--- config.mk ---
export PLATFORM = ihp-sg13g2
export DESIGN_NAME = bcd_time_counter
export DESIGN_NICKNAME = d
export VERILOG_FILES = /design/src/rtl/bcd_time_pkg.sv /design/src/rtl/bcd_time_counter_field60.sv /design/src/rtl/bcd_time_counter.sv
export SDC_FILE = /design/constraint.sdc
export NUM_CORES = 1
export LEC_CHECK = 0
export CAP_MARGIN = 40
export CELL_PAD_IN_SITES_DETAIL_PLACEMENT = 1
export CELL_PAD_IN_SITES_GLOBAL_PLACEMENT = 1
export CORE_MARGIN = 24
export CORE_UTILIZATION = 55
export DETAILED_ROUTE_END_ITERATION = 8
export DONT_BUFFER_PORTS = 1
export PLACE_DENSITY = 0.88
export SETUP_SLACK_MARGIN = 0.4
export SLEW_MARGIN = 30
export SYNTH_ARGS = -nofsm -noshare
export SYNTH_HDL_FRONTEND = slang
export SYNTH_SLANG_ARGS = --single-unit
--- constraint.sdc ---
create_clock -name clk_100mhz -period 4.1 [get_ports clk_100mhz]
set_input_delay 0.82 -clock clk_100mhz [delete_from_list [all_inputs] [get_ports clk_100mhz]]
set_output_delay 0.82 -clock clk_100mhz [all_outputs]
set_load 0.02 [all_outputs]
--- src/rtl/bcd_time_pkg.sv ---
// bcd_time_pkg
// Shared constants and helpers for the BCD time counter family.
//   BCD_UNITS_MAX / BCD_TENS_MAX : digit limits of a 00-59 field
//   ADJ_*                        : encodings of the two-bit adjust request
//   div_w()                      : counter width for a clock-enable prescaler
`timescale 1ns/1ps
package bcd_time_pkg;

  localparam logic [3:0] BCD_UNITS_MAX = 4'd9;
  localparam logic [3:0] BCD_TENS_MAX  = 4'd5;

  localparam logic [1:0] ADJ_NONE = 2'b00;
  localparam logic [1:0] ADJ_UP   = 2'b01;
  localparam logic [1:0] ADJ_DN   = 2'b10;

  // Bits needed to hold 0 .. div-1 (at least one bit).
  function automatic int div_w(input int unsigned div);
    int unsigned span;
    int          w;
    span = (div > 1) ? div - 1 : 1;
    w    = 0;
    while (span != 0) begin
      w++;
      span = span >> 1;
    end
    return w;
  endfunction

endpackage

--- src/rtl/bcd_time_counter_field60.sv ---
// bcd_field60
// One two-digit BCD field counting 00..59 in either direction.
//   clk_100mhz, rst : clock and asynchronous active-high reset
//   en              : step allowed this cycle
//   dir             : 0 = up, 1 = down
//   carry_in        : carry (up) or borrow (down) from the field below;
//                     the field steps only when en and carry_in are both high
//   load_zero       : synchronous clear to 00
//   tens, units     : registered BCD digits
//   carry_out       : carry/borrow to the next field (combinational)
//   is_zero         : field currently reads 00
`timescale 1ns/1ps
module bcd_field60
  import bcd_time_pkg::*;
(
  input  logic       clk_100mhz,
  input  logic       rst,
  input  logic       en,
  input  logic       dir,
  input  logic       carry_in,
  input  logic       load_zero,
  output logic [3:0] tens,
  output logic [3:0] units,
  output logic       carry_out,
  output logic       is_zero
);

  logic at_max;

  assign is_zero   = (tens == 4'd0) && (units == 4'd0);
  assign at_max    = (tens == BCD_TENS_MAX) && (units == BCD_UNITS_MAX);
  assign carry_out = carry_in & (dir ? is_zero : at_max);

  always_ff @(posedge clk_100mhz or posedge rst) begin
    if (rst) begin
      tens  <= 4'd0;
      units <= 4'd0;
    end else if (load_zero) begin
      tens  <= 4'd0;
      units <= 4'd0;
    end else if (en && carry_in) begin
      if (!dir) begin
        if (units == BCD_UNITS_MAX) begin
          units <= 4'd0;
          tens  <= (tens == BCD_TENS_MAX) ? 4'd0 : tens + 4'd1;
        end else begin
          units <= units + 4'd1;
        end
      end else begin
        if (units == 4'd0) begin
          units <= BCD_UNITS_MAX;
          tens  <= (tens == 4'd0) ? BCD_TENS_MAX : tens - 4'd1;
        end else begin
          units <= units - 4'd1;
        end
      end
    end
  end

endmodule

--- src/rtl/bcd_time_counter.sv ---
// bcd_time_counter
// Single-clock multi-field BCD stopwatch/timer core with clock-enable
// prescalers, count up/down, per-field adjust and synchronous clear.
//   clk_100mhz, rst : clock and asynchronous active-high reset
//   run_toggle      : one-cycle pulse, toggles running
//   clr             : synchronous clear of digits and flags
//   mode_down       : 0 = count up, 1 = count down
//   adj, sel        : adjust request (01 up, 10 down) for field sel
//   digits          : packed BCD, field f at [8f+7:8f], tens in high nibble
//   running         : run state
//   adjusting       : an adjust request targets an existing field
//   expired         : sticky, count-down reached zero
//   rollover        : one-cycle pulse when count-up wraps to all-00
`timescale 1ns/1ps
module bcd_time_counter
  import bcd_time_pkg::*;
#(
  parameter int CLK_HZ     = 100000000,
  parameter int TICK_HZ    = 1,
  parameter int ADJ_HZ     = 2,
  parameter int NUM_FIELDS = 2,
  parameter int SEL_W      = 2
) (
  input  logic                    clk_100mhz,
  input  logic                    rst,
  input  logic                    run_toggle,
  input  logic                    clr,
  input  logic                    mode_down,
  input  logic [1:0]              adj,
  input  logic [SEL_W-1:0]        sel,
  output logic [8*NUM_FIELDS-1:0] digits,
  output logic                    running,
  output logic                    adjusting,
  output logic                    expired,
  output logic                    rollover
);

  localparam int TICK_DIV = CLK_HZ / TICK_HZ;
  localparam int ADJ_DIV  = CLK_HZ / ADJ_HZ;
  localparam int TICK_W   = div_w(TICK_DIV);
  localparam int ADJ_W    = div_w(ADJ_DIV);
  localparam logic [TICK_W-1:0] TICK_LAST = TICK_W'(TICK_DIV - 1);
  localparam logic [ADJ_W-1:0]  ADJ_LAST  = ADJ_W'(ADJ_DIV - 1);

  logic [TICK_W-1:0]     tick_cnt;
  logic [ADJ_W-1:0]      adj_cnt;
  logic                  tick_en;
  logic                  adj_en;
  logic                  adj_act;
  logic                  adj_step;
  logic                  start;
  logic                  tick_step;
  logic                  cnt_step;
  logic                  all_zero;
  logic                  one_left;
  logic                  fld_dir;
  logic [NUM_FIELDS-1:0] fld_en;
  logic [NUM_FIELDS-1:0] fld_cin;
  logic [NUM_FIELDS-1:0] fld_cout;
  logic [NUM_FIELDS-1:0] fld_zero;

  assign tick_en = (tick_cnt == TICK_LAST);
  assign adj_en  = (adj_cnt == ADJ_LAST);

  // An out-of-range sel leaves the block in normal mode.
  assign adj_act  = ((adj == ADJ_UP) || (adj == ADJ_DN)) &&
                    ({1'b0, sel} < (SEL_W + 1)'(NUM_FIELDS));
  assign adj_step = !clr && adj_act && adj_en;
  assign start    = !clr && run_toggle && !running;

  // Ticks lose to clr, adjust and run_toggle in the same cycle.
  assign tick_step = !clr && !run_toggle && running && !adj_act && tick_en;

  assign all_zero = &fld_zero;
  // Value is exactly one: field 0 reads 01 and every higher field is 00.
  assign one_left = (digits[7:0] == 8'h01) &&
                    (&(fld_zero | NUM_FIELDS'(1)));

  // A down tick at all-zero changes no digit; it only expires.
  assign cnt_step = tick_step && !(mode_down && all_zero);
  assign fld_dir  = adj_step ? (adj == ADJ_DN) : mode_down;

  // During adjust only the selected field sees a carry_in, so no carry
  // or borrow reaches its neighbours.
  for (genvar f = 0; f < NUM_FIELDS; f++) begin : g_field
    assign fld_en[f] = adj_step || cnt_step;
    if (f == 0) begin : g_lsf
      assign fld_cin[f] = adj_step ? (sel == SEL_W'(f)) : 1'b1;
    end else begin : g_upper
      assign fld_cin[f] = adj_step ? (sel == SEL_W'(f)) : fld_cout[f-1];
    end

    bcd_field60 u_field (
      .clk_100mhz (clk_100mhz),
      .rst        (rst),
      .en         (fld_en[f]),
      .dir        (fld_dir),
      .carry_in   (fld_cin[f]),
      .load_zero  (clr),
      .tens       (digits[8*f+4 +: 4]),
      .units      (digits[8*f   +: 4]),
      .carry_out  (fld_cout[f]),
      .is_zero    (fld_zero[f])
    );
  end

  // Tick prescaler restarts on clr and on start so the first tick after
  // start lands a full period later.
  always_ff @(posedge clk_100mhz or posedge rst) begin
    if (rst) begin
      tick_cnt <= '0;
    end else if (clr || start || tick_en) begin
      tick_cnt <= '0;
    end else begin
      tick_cnt <= tick_cnt + TICK_W'(1);
    end
  end

  always_ff @(posedge clk_100mhz or posedge rst) begin
    if (rst) begin
      adj_cnt <= '0;
    end else if (adj_en) begin
      adj_cnt <= '0;
    end else begin
      adj_cnt <= adj_cnt + ADJ_W'(1);
    end
  end

  always_ff @(posedge clk_100mhz or posedge rst) begin
    if (rst) begin
      running   <= 1'b0;
      expired   <= 1'b0;
      rollover  <= 1'b0;
      adjusting <= 1'b0;
    end else begin
      adjusting <= adj_act;
      rollover  <= cnt_step && !mode_down && fld_cout[NUM_FIELDS-1];
      if (clr) begin
        running <= 1'b0;
        expired <= 1'b0;
      end else if (run_toggle) begin
        running <= ~running;
        if (!running) begin
          expired <= 1'b0;
        end
      end else if (tick_step && mode_down && (all_zero || one_left)) begin
        running <= 1'b0;
        expired <= 1'b1;
      end
    end
  end

endmodule

==> results of run 1 <==
==> cells in the mapped netlist <==
cell / count
nand2_1: 45
a21oi_2: 1
mux2_2: 4
a21oi_1: 19
nor3_2: 1
nand3_1: 24
and3_1: 9
o21ai_1: 20
and2_1: 10
xnor2_1: 32
buf_2: 8
a21o_1: 8
nor3_1: 14
nand3b_1: 5
or2_2: 2
inv_1: 14
or2_1: 6
buf_8: 7
and4_1: 10
or4_1: 3
nor2_1: 69
nor4_2: 5
xor2_1: 23
nor2_2: 2
or3_1: 2
nor4_1: 12
nor2b_1: 12
a221oi_1: 5
a22oi_1: 4
buf_4: 5
inv_2: 1
dfrbpq_1: 73
mux2_1: 8
nand4_1: 19
buf_1: 17
nand2b_1: 10
==> metal layers <==
layer	vias to the layer above	track usage [%]	part of all wire, %
Metal3	70	10.7	40
Metal2	1684	20.5	57
Metal1	1832	-	-
Metal5	-	0	0
Metal4	0	0.0314	2.8
==> cells by family after synthesis <==
logic type | count (synthesis)
AOI/OAI and AO/OA | 57
xor gates and xnor gates | 55
buffers and inverters | 52
DFF | 73
muxes | 12
and+or+nand+nor | 260
==> stage by stage <==
step | cells | util [%]
after CTS | 527 | 58.6
final | 527 | 58.6
after detailed placement | 503 | 55.6
after global placement | 503 | 55.6
after floorplan | 509 | -
after global routing | 527 | 58.6
==> flip-flops by register name, indices dropped and copies added, names as in the netlist <==
name / cells
adj_cnt: 26
adjusting: 1
expired: 1
g_field.u_field.tens: 8
g_field.u_field.units: 8
rollover: 1
running: 1
tick_cnt: 27
==> worst register-to-register path: stages, from the launching register on <==
cell	delay, ns
dfrbpq_1	0.23
nand4_1	0.30
nor2_2	0.23
nand4_1	0.33
a21oi_2	0.17
or2_2	0.15
buf_1	0.15
buf_1	0.20
mux2_2	0.22
o21ai_1	0.09
a21oi_1	0.07
==> worst min path at each step <==
| stage | startpoint | endpoint | slack, ns | cells after the start |
|---|---|---|---|---|
| 2_1_floorplan | adj_cnt[6] | adj_cnt[6] | 0.26 | 1 |
| 3_3_place_gp | adj_cnt[6] | adj_cnt[6] | 0.27 | 1 |
| 3_5_place_dp | adj_cnt[6] | adj_cnt[6] | 0.28 | 1 |
| 4_1_cts | adj_cnt[6] | adj_cnt[6] | 0.29 | 1 |
| 5_1_grt | adj_cnt[6] | adj_cnt[6] | 0.31 | 1 |
| 6_report | adj_cnt[6] | adj_cnt[6] | 0.29 | 1 |
==> report_power, final <==
part           switching [uW]  internal (uW)
combinational            42.4           20.3
sequential               4.56            965
clock                     198            299
total                     244           1280
==> final cells by class <==
type                       instances  area (um2)  share of cell area, %
multi-input combinational        384        4020                   48.3
clock inverter                     7        38.1                  0.457
inverter                          15        83.5                   1.00
sequential                        73        3580                   42.9
timing repair buffer              31         225                   2.70
clock buffer                      17         392                   4.70
==> flow_summary.ini, run 1 <==
[routing]
wl_metal2_um = 8810
drt_first_pass_iters = 4
wirelength_um = 15400
first_iter_violations = 214
detail-route-antenna-nets = 0
routed_via_density = 6.80
drc = 0
routed-wl-metal4_um = 433
num_vias = 3586
wl_per_cell_um = 29.3
wl_metal3_um = 6210

[layout]
post-route-cell-area_um2 = 8340
final_cell_mix = 73 x dfrbpq_1, 69 x nor2_1, 45 x nand2_1, 32 x xnor2_1, 31 x buf_1
n_fill_cell = 941
area_growth_syn_to_layout_pct = 2.73
diodes = 0
drive_gt1_share_pct = 6.26
nets = 531
final_common_cell = dfrbpq_1

[global_routing]
grt_first_pass_wirelength_um = 25200
grt_pass1_vias = 3733
grt_antenna_before_repair = 0
overflow = 0
track_usage_pct = 7.51
grt_start_max_net_pins = 24

[synth]
synth_comb_area_leader = simple AND/OR/NAND/NOR gates
synth_xor_area_share_pct = 9.83
yosys.area.top_type = dfrbpq_1
synth_mux_area_share_pct = 2.77
syn_nets = 518
synth.area.top_cells = dfrbpq_1 44%, nor2_1 6.2%, xnor2_1 5.7%
avgSynthCellArea_um2 = 15.9
synth_top_area_share_pct = 44.1
synth_cell_types = 36
yosys_warnings = 1
netlist_area_um2 = 8120
syn_inst = 509
synth-compound-area-share_pct = 7.22
synth-simple-area-share_pct = 29.8
ys_seq_area_share_pct = 44.1
ys_seq_elements = 73

[worst_setup_path]
r2r-end = g_field[0].u_field.units[2]
path_buf_inv = 2
r2r_setup_slack_ns = 1.85
reg2regPathDepth = 10
crit_chain = nand4_1 > nor2_2 > nand4_1 > a21oi_2 > or2_2 > buf_1 > buf_1 > mux2_2 > o21ai_1 > a21oi_1
start_kind = flip-flop
crit_arrival_ns = 2.46
cp-end-kind = flip-flop
crit_type = reg -> reg
cpMaxStageDelayCell = nand4_1
cpPeakStageDelay_ns = 0.33
cp_top_family = simple AND/OR/NAND/NOR gates
critPathMaxFanout = 7
r2r_start = adj_cnt[0]
path_depth = 10
endpoint = g_field[0].u_field.units[2]
critPathLaunch = adj_cnt[0]
worstPathRequired_ns = 4.31

[clock_tree]
numCtsBuffers = 17
clockBufferDepth = 2
cts_resized = 0
htreeDepth = 4
cts_tree = done
clk_pin_slew_ns = 0.03
worstSkewPairLatency_ns = 0.33
ctsHoldBuffers = 0
cts_sinks = 73
cts_setup_buffers = 0
root_buffer = buf_4

[timing]
hold_viol = 0
setup_tns_ns = 0
drv_fanout = 1
setup_viol = 0
min_period_ns = 2.25
tightestPinTransition_ns = 0.355
finClkSkew_ns = 0.00947
max_freq_ghz = 0.445
fin_ws_ns = 1.85
rsz0062_at_grt = no
finalMaxSlewViolations = 0
post-route-period-util_pct = 54.8
fin_hold_ws_ns = 0.288
max_slew_margin_pct = 85.9

[status]
violations = fanout limit
status = finished with violations

[floorplanning]
die_x_um = 169
dieArea_um2 = 28700
n_tap_cell = 0
core_area_um2 = 14200
boundaryPins = 29
start_util_pct = 57.0
die_y_um = 169
std_cell_rows = 31

[run]
max_cap_violations = 0

[power_and_ir_drop]
max-vdd-ir-drop_uv = 2770
power_uw = 1530
power_per_cell_area_nw_per_um2 = 183
p_leak_uw = 0.352

[placement]
placed_cell_area_um2 = 7910
portBuffers = 0
dp_hpwl_um = 11600
place_ws_ns = 1.60
routabilityCongestion = 0.500

[min_path]
hp-class = reg -> reg
Power figures use the tool's default switching activity.
==> run 2, diff against run 1 <==
--- a/config.mk
+++ b/config.mk
@@ -9,10 +9,10 @@
 export CELL_PAD_IN_SITES_DETAIL_PLACEMENT = 1
 export CELL_PAD_IN_SITES_GLOBAL_PLACEMENT = 1
 export CORE_MARGIN = 24
-export CORE_UTILIZATION = 55
+export CORE_UTILIZATION = 46
 export DETAILED_ROUTE_END_ITERATION = 8
 export DONT_BUFFER_PORTS = 1
-export PLACE_DENSITY = 0.88
+export PLACE_DENSITY = 0.78
 export SETUP_SLACK_MARGIN = 0.4
 export SLEW_MARGIN = 30
 export SYNTH_ARGS = -nofsm -noshare
==> constraint.sdc (replaced) <==
create_clock -name clk_100mhz -period 1.8 [get_ports clk_100mhz]
set_input_delay 0.36 -clock clk_100mhz [delete_from_list [all_inputs] [get_ports clk_100mhz]]
set_output_delay 0.36 -clock clk_100mhz [all_outputs]
set_load 0.02 [all_outputs]
==> run 2 against run 1 <==
The flow still finishes with violations (fanout limit); critical path depth is 1 higher; clock power is 150% higher; register-to-register slack worse by 1.8 ns; sequential share of layout area is 6.0 points lower; non-clock buffer count is 118 higher; sequential power is 130% higher; die area is 14% higher; global-route usage is 0.061 points lower; cell area is 18% higher; sequential cell count stayed put; largest power group unchanged; highest routed layer unchanged.
==> flow_summary.ini, run 2 (synthesis results as in run 1) <==
[placement]
placed_cell_area_um2 = 8160
place_ws_ns = -0.0715
dp_hpwl_um = 12300
portBuffers = 0
routabilityCongestion = 0.489

[routing]
first_iter_violations = 232
drt_first_pass_iters = 4
wl_metal3_um = 7300
wl_metal2_um = 10500
num_vias = 4164
detail-route-antenna-nets = 0
drc = 0
wirelength_um = 18600
wl_per_cell_um = 28.5
routed-wl-metal4_um = 769
routed_via_density = 6.38

[layout]
final_cell_mix = 124 x buf_1, 54 x nor2_1, 46 x dfrbpq_1, 37 x nand2_1, 32 x xnor2_1
diodes = 0
final_common_cell = buf_1
top_regs = tick_cnt x27, adj_cnt x26
fin_util_pct = 57.7
post-route-cell-area_um2 = 9830
largest_register_ffs = 27
drive_gt1_share_pct = 21.9
top_register = tick_cnt
area_growth_syn_to_layout_pct = 21.1
nets = 649

[floorplanning]
n_tap_cell = 0
die_x_um = 181
die_y_um = 181
std_cell_rows = 34
dieArea_um2 = 32700
boundaryPins = 29
core_area_um2 = 17000
start_util_pct = 47.7

[global_routing]
grt_antenna_before_repair = 0
track_usage_pct = 7.44
grt_first_pass_wirelength_um = 28600
grtUsagemetal3_pct = 10.4
grt_start_max_net_pins = 24
gr-usage-metal2_pct = 20.5
overflow = 0
metal4_usage_pct = 0
grt_pass1_vias = 4190
top_usage_layer = Metal2

[power_and_ir_drop]
max-vdd-ir-drop_uv = 8420
power_per_cell_area_nw_per_um2 = 368
p_leak_uw = 0.433

[clock_tree]
numCtsBuffers = 17
htreeDepth = 4
worstSkewPairLatency_ns = 0.33
cts_tree = done
root_buffer = buf_4
clk_pin_slew_ns = 0.04
cts_sinks = 73
clockBufferDepth = 2

[timing]
rsz0062_at_grt = yes
finClkSkew_ns = 0.00461
hold_viol = 0
fin_hold_ws_ns = 0.0882
fin_ws_ns = 0.0925
setup_viol = 0
min_period_ns = 1.71
max_slew_margin_pct = 83.3
tightestPinTransition_ns = 0.418
setup_tns_ns = 0
post-route-period-util_pct = 94.9
max_freq_ghz = 0.586
finalMaxSlewViolations = 0
drv_fanout = 1

[worst_setup_path]
critPathLaunch = adj_cnt[13]
crit_arrival_ns = 1.91
cp_top_family = simple AND/OR/NAND/NOR gates
cpMaxStageDelayCell = and4_2
r2r-end = g_field[0].u_field.tens[2]
crit_chain = nand4_1 > buf_1 > nor4_2 > and4_2 > nor2_2 > or2_2 > buf_8 > buf_8 > o21ai_1 > a221oi_1 > o21ai_1
r2r_setup_slack_ns = 0.09
path_buf_inv = 3
r2r_start = adj_cnt[13]
worstPathRequired_ns = 2.00
cpPeakStageDelay_ns = 0.22
critPathMaxFanout = 7
reg2regPathDepth = 11
start_kind = flip-flop
cp-end-kind = flip-flop
crit_type = reg -> reg

[run]
max_cap_violations = 0

[min_path]
hold_end = running
hp-class = in -> reg
hold_depth = 1
min_from = clr

[status]
status = finished with violations
violations = fanout limit
==> run 2: cell count changes in the layout (fill, tap and decap cells not counted), sizes merged <==
cell / before / now
buf: 48 / 174
==> run 2: how the worst max path moves through the flow <==
stage                                        to  slack [ns]  depth (start not counted)
floorplan           g_field[0].u_field.units[2]        0.17                         10
finish               g_field[0].u_field.tens[2]        0.09                         11
global route         g_field[0].u_field.tens[3]       -0.01                         10
global placement     g_field[1].u_field.tens[2]        0.02                          7
detailed placement   g_field[1].u_field.tens[2]       -0.07                          7
CTS                  g_field[0].u_field.tens[2]        0.21                         11
==> run 2: cell type report <==
class	count	area (um2)
Clock inverter	7	38.1
Inverter	15	85.3
Timing Repair Buffer	149	1350
Fill cell	1147	7200
Multi-Input combinational cell	384	4280
Clock buffer	25	450
Sequential cell	73	3630
==> run 2: routing by layer <==
metal | vias up | share of wire, %
Metal5 | - | 0
Metal4 | 0 | 4.1
Metal3 | 102 | 39
Metal2 | 1986 | 57
Metal1 | 2076 | -
==> run 2: power by group <==
part / total [uW] / switching, uW / internal [uW]
logic: 177 / 107 / 70.1
registers: 2210 / 9.58 / 2200
clock network: 1230 / 494 / 731
==> run 2: repair_timing <==
| action | CTS | global route |
|---|---|---|
| setup buffers | 61 | 34 |
| pin swaps | 45 | 46 |
| setup endpoints to repair | 40 | 50 |
| hold buffers | 0 | 0 |
| resized for setup | 52 | 51 |
==> run 2: per-stage QoR <==
step,total power [uW],std cells
after floorplan,2360,509
after global placement,2380,526
after detailed placement,2380,526
after CTS,3610,619
after global routing,3720,653
final,3610,653
